`src/rtl/gm_inst_decode_pipe_pkg.sv`:
```
// Shared GMCU front-end types: opcodes, functional-unit codes, the decoded
// instruction class, and the per-lane class decoder.
package gmcupkg;

    localparam int OP_W = 6;

    localparam logic [OP_W-1:0] OP_NOP   = 6'h00;
    localparam logic [OP_W-1:0] OP_ADD   = 6'h01;
    localparam logic [OP_W-1:0] OP_LDBIO = 6'h21;
    localparam logic [OP_W-1:0] OP_STBIO = 6'h22;

    typedef enum logic [2:0] {
        IFUNC_NONE = 3'd0,
        IFUNC_ADD  = 3'd1,
        IFUNC_BOOL = 3'd2
    } iFuncType;

    typedef struct packed {
        logic bool;
    } subType;

    typedef struct packed {
        logic bool;
    } sub3Type;

    typedef struct packed {
        sub3Type sub3;
    } sub2Type;

    typedef struct packed {
        logic     isBool;
        iFuncType iFunc;
        subType   sub;
        sub2Type  sub2;
    } instClassType;

    typedef struct packed {
        instClassType cls;
        logic         illegal;
    } decode_res_t;

    // A disabled lane is never illegal, whatever its opcode bits hold.
    function automatic decode_res_t decode_inst(input logic [OP_W-1:0] opcode,
                                                input logic            lane_en);
        decode_res_t res;
        res = '0;
        if (lane_en) begin
            case (opcode)
                OP_NOP: ;
                OP_ADD: res.cls.iFunc = IFUNC_ADD;
                OP_LDBIO: begin
                    res.cls.isBool   = 1'b1;
                    res.cls.iFunc    = IFUNC_BOOL;
                    res.cls.sub.bool = 1'b1;
                end
                OP_STBIO: begin
                    res.cls.isBool         = 1'b1;
                    res.cls.iFunc          = IFUNC_BOOL;
                    res.cls.sub2.sub3.bool = 1'b1;
                end
                default: res.illegal = 1'b1;
            endcase
        end
        return res;
    endfunction

endpackage

```
`src/rtl/gm_inst_decode_pipe_skid.sv`:
```
// One-entry bypassing skid register: passes data straight through while empty,
// captures one beat when the consumer stalls, and exposes a registered ready.
module gm_skid_buf #(
    parameter int WIDTH = 8
) (
    input  logic             clk,
    input  logic             rst,
    input  logic             in_valid,
    output logic             in_ready,
    input  logic [WIDTH-1:0] in_data,
    output logic             out_valid,
    input  logic             out_ready,
    output logic [WIDTH-1:0] out_data
);

    logic             full_reg;
    logic [WIDTH-1:0] data_reg;

    always_ff @(posedge clk) begin
        if (rst) begin
            full_reg <= 1'b0;
            data_reg <= '0;
        end else if (full_reg) begin
            if (out_ready) begin
                full_reg <= 1'b0;
            end
        end else if (in_valid && !out_ready) begin
            full_reg <= 1'b1;
            data_reg <= in_data;
        end
    end

    assign in_ready  = ~full_reg;
    assign out_valid = full_reg | in_valid;
    assign out_data  = full_reg ? data_reg : in_data;

endmodule

```
`src/rtl/gm_inst_decode_pipe.sv`:
```
// Multi-lane two-stage instruction class decoder with valid/ready flow control,
// per-lane illegal flags and a saturating illegal-lane counter.
module gm_inst_decode_pipe
    import gmcupkg::*;
#(
    parameter int LANES  = 2,
    parameter int INST_W = 32,
    parameter int CNT_W  = 16,
    parameter int SKID   = 1
) (
    input  logic                      clk,
    input  logic                      rst,
    input  logic                      in_valid,
    output logic                      in_ready,
    input  logic [LANES*INST_W-1:0]   in_inst,
    input  logic [LANES-1:0]          in_lane_en,
    output logic                      out_valid,
    input  logic                      out_ready,
    output instClassType              out_class [LANES],
    output logic [LANES-1:0]          out_lane_en,
    output logic [LANES-1:0]          out_illegal,
    output logic [CNT_W-1:0]          illegal_cnt
);

    localparam int OPS_W = LANES * OP_W;
    localparam int BW    = OPS_W + LANES;

    // Only the opcode field of each word influences the decode, so only it travels.
    logic [OPS_W-1:0] in_ops;
    logic             up_valid;
    logic             up_ready;
    logic [BW-1:0]    up_data;

    logic             s1_valid_reg;
    logic [OPS_W-1:0] s1_ops_reg;
    logic [LANES-1:0] s1_en_reg;
    logic             s1_adv;
    logic             s1_load;

    logic             s2_valid_reg;
    instClassType     class_reg [LANES];
    logic [LANES-1:0] lane_en_reg;
    logic [LANES-1:0] illegal_reg;
    decode_res_t      dec [LANES];

    logic [CNT_W-1:0] cnt_reg;
    logic [CNT_W-1:0] cnt_next;
    logic [3:0]       ill_pop;
    logic [CNT_W+3:0] cnt_sum;

    genvar gi;
    generate
        for (gi = 0; gi < LANES; gi++) begin : g_lane
            assign in_ops[gi*OP_W +: OP_W] = in_inst[gi*INST_W +: OP_W];
            assign dec[gi] = decode_inst(s1_ops_reg[gi*OP_W +: OP_W], s1_en_reg[gi]);
        end
    endgenerate

    assign s1_adv   = ~s2_valid_reg | out_ready;
    assign s1_load  = ~s1_valid_reg | s1_adv;
    assign up_ready = s1_load;

    generate
        if (SKID != 0) begin : g_skid
            gm_skid_buf #(
                .WIDTH(BW)
            ) u_skid (
                .clk      (clk),
                .rst      (rst),
                .in_valid (in_valid),
                .in_ready (in_ready),
                .in_data  ({in_lane_en, in_ops}),
                .out_valid(up_valid),
                .out_ready(up_ready),
                .out_data (up_data)
            );
        end else begin : g_direct
            assign up_valid = in_valid;
            assign in_ready = up_ready;
            assign up_data  = {in_lane_en, in_ops};
        end
    endgenerate

    always_ff @(posedge clk) begin
        if (rst) begin
            s1_valid_reg <= 1'b0;
            s1_ops_reg   <= '0;
            s1_en_reg    <= '0;
        end else if (s1_load) begin
            s1_valid_reg <= up_valid;
            if (up_valid) begin
                {s1_en_reg, s1_ops_reg} <= up_data;
            end
        end
    end

    always_ff @(posedge clk) begin
        if (rst) begin
            s2_valid_reg <= 1'b0;
            lane_en_reg  <= '0;
            illegal_reg  <= '0;
            for (int i = 0; i < LANES; i++) begin
                class_reg[i] <= '0;
            end
        end else if (s1_adv) begin
            s2_valid_reg <= s1_valid_reg;
            if (s1_valid_reg) begin
                lane_en_reg <= s1_en_reg;
                for (int i = 0; i < LANES; i++) begin
                    class_reg[i]   <= dec[i].cls;
                    illegal_reg[i] <= dec[i].illegal;
                end
            end
        end
    end

    always_comb begin
        ill_pop = '0;
        for (int i = 0; i < LANES; i++) begin
            ill_pop = ill_pop + 4'(illegal_reg[i]);
        end
        cnt_sum  = {4'b0, cnt_reg} + {{CNT_W{1'b0}}, ill_pop};
        cnt_next = (cnt_sum > {4'b0, {CNT_W{1'b1}}}) ? {CNT_W{1'b1}} : cnt_sum[CNT_W-1:0];
    end

    always_ff @(posedge clk) begin
        if (rst) begin
            cnt_reg <= '0;
        end else if (s2_valid_reg && out_ready) begin
            cnt_reg <= cnt_next;
        end
    end

    assign out_valid   = s2_valid_reg;
    assign out_class   = class_reg;
    assign out_lane_en = lane_en_reg;
    assign out_illegal = illegal_reg;
    assign illegal_cnt = cnt_reg;

    // Upstream must hold a refused bundle unchanged until it is taken.
    a_in_hold: assert property (@(posedge clk) disable iff (rst)
        (in_valid && !in_ready) |=> (in_valid && $stable(in_inst)));

endmodule

```
`config.mk`:
```
export PLATFORM = asap7
export DESIGN_NAME = gm_inst_decode_pipe
export DESIGN_NICKNAME = d
export VERILOG_FILES = /design/src/rtl/gm_inst_decode_pipe_pkg.sv /design/src/rtl/gm_inst_decode_pipe_skid.sv /design/src/rtl/gm_inst_decode_pipe.sv
export SDC_FILE = /design/constraint.sdc
export NUM_CORES = 1
export LEC_CHECK = 0
export BUFFER_PORTS_ARGS = -buffer_cell BUFx2_ASAP7_75t_R
export CAP_MARGIN = 40
export CORE_MARGIN = 0.75
export CORE_UTILIZATION = 32
export CORNER = TC
export CTS_BUF_LIST = BUFx8_ASAP7_75t_R
export CTS_CLUSTER_SIZE = 28
export DETAILED_ROUTE_END_ITERATION = 8
export SLEW_MARGIN = 25
export SYNTH_ARGS = -nofsm -noshare
export SYNTH_HDL_FRONTEND = slang
export SYNTH_HIERARCHICAL = 1
export SYNTH_MINIMUM_KEEP_SIZE = 0
export SYNTH_SLANG_ARGS = --single-unit
```
`constraint.sdc`:
```
# times in ps, capacitances in fF
create_clock -name clk -period 710 [get_ports clk]
set_input_delay 142 -clock clk [delete_from_list [all_inputs] [get_ports clk]]
set_output_delay 142 -clock clk [all_outputs]
set_load 1 [all_outputs]
```
# [Word level (Yosys, flattened, before mapping)]
# Cells that the tools add are included.
[op_classes] n_lt_le_gt_ge=1 n_reduce_logical=12 n_mul=0 n_addsub=2 n_mux=17 eq_ne=6 div_mod_pow=0 shifts=0 bitwise_logic=6
[ops] cell="6-bit == test, second input constant" n=4
[ops] cell="16-bit by 2-bit adder with 17-bit output" n=1
[ops] cell="17-bit by 16-bit > comparator with 1-bit output, second input constant" n=1
[ops] cell="16-bit two-way mux" n=1
[ops] cell="14-bit two-way mux" n=1
[ops] cell="7-bit two-way mux" n=2
[ops] cell="6-bit by 1-bit == test with 1-bit output, second input constant" n=2
[ops] cell="6-bit logical NOT" n=2
[ops] cell="1-bit two-way mux" n=11
[ops] cell="2-bit one-hot mux with 2 select lines" n=2
[ops] cell="4-bit OR reduction" n=2
[ops] cell="2-bit AND reduction" n=3
[ops] cell="2-bit OR reduction" n=2
[ops] cell="1-bit NOT" n=3
[ops] cell="1-bit OR" n=3
[ops] cell="1-bit by 1-bit adder with 2-bit output" n=1
[ops] cell="1-bit logical AND" n=2
[ops] cell="1-bit logical NOT" n=1
[totals] output_inout_bits=34 word_cells=61 latchBits=0 memories=0 inputBits=70 mem_bits_rw=0 rom_bits=0 reg_bits=63

# [Longest topological paths before layout]
# Gate-level depths: netlist (run 1).
[depth] depth_word=7 ltp_mapped=7 depth_no_buf=5

# [Modules after synthesis]
# The synthesis (run 1) kept the hierarchy.
[modules_own_cells] module="gm_inst_decode_pipe" seq_area_each_um2=12.830 cells_per_inst=252 area_each_um2=32.003 instances=1
[modules_own_cells] module="gm_skid_buf" seq_area_each_um2=4.374 cells_per_inst=102 area_each_um2=13.166 instances=1

# [Worst setup path before layout (run 1)]
# Ideal clock, no wire load.
[synth_path] path_type="in2reg" startpoint="input out_ready" endpoint="register cnt_reg[1] (netlist: illegal_cnt[1])" t_arrival_ps=338.1 setup_time_ps=21.5 cell_stages=6 n_path_buf=2 t_required_ps=688.5 setup_slack_ps=350.4 cell_sequence="BUFx2 > INVx1 > OR5x1 > BUFx3 > OR4x1 > AOI21x1"
[synth_via] elab_chain_cells=1
[synth_rtl] element="start, declared" line_no="gm_inst_decode_pipe.sv:18" rtl="input logic out_ready,"
[synth_rtl] element="1-bit logical AND" line_no="gm_inst_decode_pipe.sv:129" rtl="end else if (s2_valid_reg && out_ready) begin"
[synth_rtl] element="end signal, assigned" line_no="gm_inst_decode_pipe.sv:130" rtl="cnt_reg <= cnt_next;"
[synth_rtl] element="end, declared" line_no="gm_inst_decode_pipe.sv:46" rtl="logic [CNT_W-1:0] cnt_reg;"
# Every way passes these cells.
# A chain may end at the register's enable or synchronous reset.

# [Final worst setup path (run 1)]
[layout_path] startpoint="input out_ready" endpoint="register s1_ops_reg[4]"
[layout_via] elab_chain_cells=3
[layout_rtl] element="1-bit OR" line_no="gm_inst_decode_pipe.sv:59" rtl="assign s1_adv = ~s2_valid_reg | out_ready;"
[layout_rtl] element="1-bit OR" line_no="gm_inst_decode_pipe.sv:60" rtl="assign s1_load = ~s1_valid_reg | s1_adv;"
[layout_rtl] element="2-bit AND reduction (no line)"
[layout_rtl] element="end signal, assigned" line_no="gm_inst_decode_pipe.sv:92" rtl="{s1_en_reg, s1_ops_reg} <= up_data;"
[layout_rtl] element="end, declared" line_no="gm_inst_decode_pipe.sv:35" rtl="logic [OPS_W-1:0] s1_ops_reg;"
# Every way passes these cells.

==> results_dict.tcl, run 1 <==
set metrics [dict create \
    status "complete, no violations" \
    seqPwrFrac 0.491 \
    synthCells 354 \
    drc 0 \
    clk_pin_slew_ps 14 \
    cellPowerDensity_nw_per_um2 4130 \
    setup_slack_ps 361.6 \
    synth-async-reset-ratio 0 \
    synth-simple-area-share 0.2711 \
    cp-end-kind "register" \
    yosys-top-cells-area "DFFHQNx1 38%, AND5x1 5.9%, NAND2x1 5.6%" \
    m3_wirelength_um 391 \
    track_usage 0.06255 \
    largest_reg_flops 16 \
    viasPerCell 6.711 \
    switching_share 0.2432 \
    grt_pass1_wl_um 1439 \
    worstPathArrival_ps 393 \
    drtAntennaViolNets 0 \
    syn_avg_cell_area_um2 0.1276 \
    synth_area_leader_cell "DFFHQNx1" \
    synth_area_um2 45.17 \
    hold_buffers 0 \
    finClkSkew_ps 2.782 \
    grt.overflow.total 0 \
    clock_power_share 0.420 \
    wire_per_inst_um 1.800 \
    wl_m2_um 371 \
    cts_made_buffers 9 \
    synthAdderAreaFrac 0.004519 \
    synth_most_common_cell "DFFHQNx1" \
    synth-compound-area-share 0.2185 \
    rsz0062_at_grt "false" \
    power_frac_comb 0.088 \
    fmax_ghz 2.870 \
    p_switching_mw 0.05162 \
    core_area_um2 137.3 \
    die_x_um 13.38 \
    postCtsSetupRepairBufs 0 \
    synthXorXnorAreaFrac 0.01420 \
    leakage_nw 46.17 \
    whs_path_depth 1 \
    r2r-start "illegal_cnt[0]" \
    wl_m4_um 77 \
    p_int_mw 0.1606 \
    r2r_slack_ps 380 \
    synth_flop_cell "DFFHQNx1" \
    pin_count 104 \
    finalWeightedCongestion 0.5372 \
    top_layer "M5" \
    cts.repair.resized 0 \
    wl_um 866 \
    r2r-end "illegal_cnt[13]" \
    h-tree-depth 3 \
    grt_pass1_vias 3118 \
    place_ws_ps 253.8 \
    ys_warn_count 33 \
    setup_viol 0 \
    dr.pass1.iters 3 \
    path_max_fanout 22 \
    synth_seq_cells 59 \
    ys_top_cells_by_count "59 x DFFHQNx1, 46 x INVx1, 29 x NAND2x1, 26 x NOR2x1, 23 x AND5x1" \
    synth_cell_types 37 \
    area_growth_pct 13.82 \
    setup_tns_ps 0 \
    slew_headroom 0.4694 \
    drv_slew 0 \
    hold_class "reg2reg" \
    yosysSeqAreaShare 0.3809 \
    crit_start "out_ready" \
    drive_gt1_frac 0.3468 \
    cts_root_buffer "BUFx8" \
    initial_core_util 0.3290 \
    final_nets 461 \
    drt_first_iter_violations 30 \
    dieArea_um2 179.0 \
    fin_crit_ps 348.4 \
    ir_drop_uv 1112 \
    grt_max_degree 36 \
    num-fill-cells 686 \
    rows 43 \
    worst-endpoint-required_ps 755 \
    clockBufferDepth 2 \
    vias 3228 \
    hpwl_um 594.4 \
    cap_violations 0 \
    post-route-period-util 0.4907 \
    r2r_cells 5 \
    insertion_delay_ps 53 \
    endpoint "s1_ops_reg[4]" \
    crit_type "in2reg" \
    start_kind "primary input" \
    netlist.area_leader.share 0.3809 \
    hold_viol 0 \
    worst_pin_slew_ps 169.8 \
    cts_sinks 59 \
    io_buffers 49 \
    synth_comb_area_leader "simple AND/OR/NAND/NOR gates" \
    diodes 0 \
    cts_tree "done" \
    die_y_um 13.38 \
]
how the worst min path moves through the flow:
| stage | startpoint | endpoint | slack [ps] |
|---|---|---|---|
| after floorplan | illegal_cnt[15] | illegal_cnt[15] | 62 |
| after global placement | illegal_cnt[15] | illegal_cnt[15] | 66 |
| after detailed placement | illegal_cnt[15] | illegal_cnt[15] | 66 |
| after CTS | illegal_cnt[15] | illegal_cnt[15] | 66 |
| after global routing | illegal_cnt[15] | illegal_cnt[15] | 70 |
| final | illegal_cnt[15] | illegal_cnt[15] | 67 |
placed cells by master, fill, tap and decap left out, drive strengths merged, types with 3 or more instances in the layout:
master  instances
AND5           23
NAND2          29
AOI21          13
OR4            15
AO21           23
OA21           21
INV            55
AND4            3
OR5             5
XNOR2           4
BUF            62
NOR2           26
AND2            4
OA211          18
OR2             5
DFFHQN         59
OR3            10
critical path, cell delays in order:
cell	delay [ps]
BUFx2	26
OR3x1	62
NAND2x1	98
NAND2x1	20
OA211x2	42
routing by layer:
metal	vias up	global-route usage
M4	32	0.02910
M3	174	0.1121
M7	-	0
M5	0	0.02230
M2	1715	0.1445
M6	0	0
M1	1307	-
cell families (layout without fill, tap and decap cells):
logic type	count (synthesis)	after routing
AO/OA/AOI/OAI	87	87
adder cells (fa/ha/maj)	1	1
other	1	2
buffers and inverters	77	117
flip-flops	59	59
XOR/XNOR	4	4
AND/OR/NAND/NOR	125	125
power groups by stage:
stage | clock network, mW | registers (mW) | logic, mW
4_1_cts | 0.0908 | 0.104 | 0.0179
6_report | 0.0892 | 0.104 | 0.0188
3_5_place_dp | 0 | 0.107 | 0.0179
2_1_floorplan | 0 | 0.107 | 0.0156
3_3_place_gp | 0 | 0.107 | 0.0178
5_1_grt | 0.0942 | 0.104 | 0.0199
final cells by class:
class | instances | area [um^2] | share of cell area
tie | 2 | 0.08748 | 0.001702
tap | 86 | 2.508 | 0.04878
timing repair buffer | 52 | 4.243 | 0.08253
clock buffer | 10 | 1.750 | 0.03403
multi-input combinational | 217 | 22.96 | 0.4467
inverter | 49 | 2.274 | 0.04424
clock inverter | 6 | 0.3791 | 0.007374
sequential | 59 | 17.20 | 0.3347
per-stage QoR:
step	cell area (um^2)	util	instances	hold slack, ps	total power [mW]
after floorplan	45.21	-	355	61.63	0.1225
after global placement	48.70	0.3547	463	65.53	0.1250
after detailed placement	48.70	0.3547	463	65.69	0.1251
after CTS	50.83	0.3702	479	65.85	0.2131
after global routing	51.41	0.3744	481	69.50	0.2185
final	51.41	0.3744	481	66.70	0.2123
Note: power is estimated with default switching activity, not from simulation.
==> run 2: changes to the inputs <==
clock period = 330 ps   (was 710 ps; I/O delays follow)
==> results_dict.tcl, run 2 (same netlist as run 1, synthesis figures left out) <==
set metrics [dict create \
    use_m2 0.1492 \
    h-tree-depth 3 \
    final_nets 470 \
    core_area_um2 137.3 \
    r2r-start "illegal_cnt[0]" \
    diodes 0 \
    post-route-period-util 0.9163 \
    drt_first_iter_violations 66 \
    r2r_slack_ps 28 \
    seqPwrFrac 0.494 \
    slew_headroom 0.6175 \
    finalWeightedCongestion 0.5393 \
    worst-endpoint-required_ps 378 \
    clockBufferDepth 2 \
    r2r_cells 6 \
    io_buffers 49 \
    hpwl_um 617 \
    rsz0062_at_grt "false" \
    grtUsagem4 0.02306 \
    leakage_nw 46.99 \
    cellPowerDensity_nw_per_um2 8771 \
    crit_type "reg2reg" \
    die_x_um 13.38 \
    grt_pass1_wl_um 1421 \
    worstPathArrival_ps 350 \
    hold_start "in_inst[34]" \
    drv_slew 0 \
    layout_common_cells "59 x DFFHQNx1, 49 x BUFx2, 47 x INVx1" \
    setup_tns_ps 0 \
    p_int_mw 0.3449 \
    whs_path_depth 3 \
    switching_share 0.2406 \
    area_growth_pct 14.65 \
    multiInputGateArea_um2 22.96 \
    grt_util_m3 0.1100 \
    grt_max_degree 30 \
    wire_per_inst_um 1.749 \
    postCtsSetupRepairBufs 0 \
    cp-end-kind "register" \
    drive_gt1_frac 0.3614 \
    hold_class "in2reg" \
    viasPerCell 6.657 \
    finalPower_mw 0.4542 \
    power_frac_comb 0.087 \
    post-route-util 0.3772 \
    cap_violations 0 \
    die_y_um 13.38 \
    status "complete, no violations" \
    worst_pin_slew_ps 122.4 \
    ir_drop_uv 2715 \
    grt_pass1_vias 3088 \
    r2r-end "illegal_cnt[9]" \
    vias 3262 \
    start_kind "register" \
    cts_sinks 59 \
    drc 0 \
    dr.pass1.iters 3 \
    p_switching_mw 0.1093 \
    dp.cells 474 \
    setup_viol 0 \
    initial_core_util 0.3290 \
    drtAntennaViolNets 0 \
    num-fill-cells 678 \
    finClkSkew_ps 3.411 \
    place_ws_ps 30.97 \
    cts_made_buffers 9 \
    path_max_fanout 10 \
    seqCellArea_um2 17.20 \
    hold_end "g_skid.u_skid/data_reg[8]" \
    largest_reg_flops 16 \
    dieArea_um2 179.0 \
    fmax_ghz 3.307 \
    track_usage 0.06115 \
    setup_slack_ps 27.61 \
    final_cells 490 \
    clk_pin_slew_ps 14 \
    hold_buffers 0 \
    cts_tree "done" \
    grt.overflow.total 0 \
    rows 43 \
    grt.busiest_layer "M2" \
    final_common_cell "DFFHQNx1" \
    cts_root_buffer "BUFx8" \
    clock_power_share 0.419 \
    insertion_delay_ps 53 \
    hold_viol 0 \
    wl_um 857 \
    cts.repair.resized 0 \
    fin_crit_ps 302.4 \
    pin_count 104 \
]
[run 2: per-layer routing]
metal | part of all wire | wire (um)
M2 | 0.44 | 375
M3 | 0.45 | 387
M4 | 0.085 | 73
M5 | 0.025 | 21
M6 | 0 | 0
M7 | 0 | 0
[run 2: worst max-delay path by stage]
stage	from	end	slack (ps)	depth (start not counted)
after detailed placement	illegal_cnt[0]	illegal_cnt[9]	31	6
after global routing	illegal_cnt[0]	illegal_cnt[9]	17	6
after floorplan	illegal_cnt[0]	illegal_cnt[1]	25	6
after global placement	illegal_cnt[0]	illegal_cnt[9]	32	6
after CTS	illegal_cnt[0]	illegal_cnt[9]	27	6
final	illegal_cnt[0]	illegal_cnt[9]	28	6
[run 2: cell type report]
cell class	instances	share of cell area
Clock buffer	10	0.03378
Clock inverter	6	0.007320
Inverter	49	0.04392
Multi-Input combinational cell	217	0.4434
Sequential cell	59	0.3322
Tap cell	86	0.04842
Tie cell	2	0.001689
Timing Repair Buffer	61	0.08925
[run 2: through the flow]
step | hold WS (ps) | cell area (um^2)
after detailed placement | 65.88 | 49.66
after global routing | 51.94 | 51.79
after global placement | 65.44 | 49.66
final | 53.24 | 51.79
after floorplan | 61.63 | 45.21
after CTS | 51.64 | 51.79
[run 2: power by group through the flow]
stage | sequential (mW) | combinational, mW | clock [mW]
CTS | 0.224 | 0.0398 | 0.193
finish | 0.224 | 0.0396 | 0.190
detailed placement | 0.231 | 0.0397 | 0
global route | 0.225 | 0.0420 | 0.200
global placement | 0.231 | 0.0396 | 0
floorplan | 0.230 | 0.0336 | 0
[run 2: critical path: stages (launching register included)]
cell and delay (ps):
DFFHQNx1 63, FAx1 35, INVx1 17, OR5x1 77
BUFx3 40, OR4x1 41, AO31x2 22
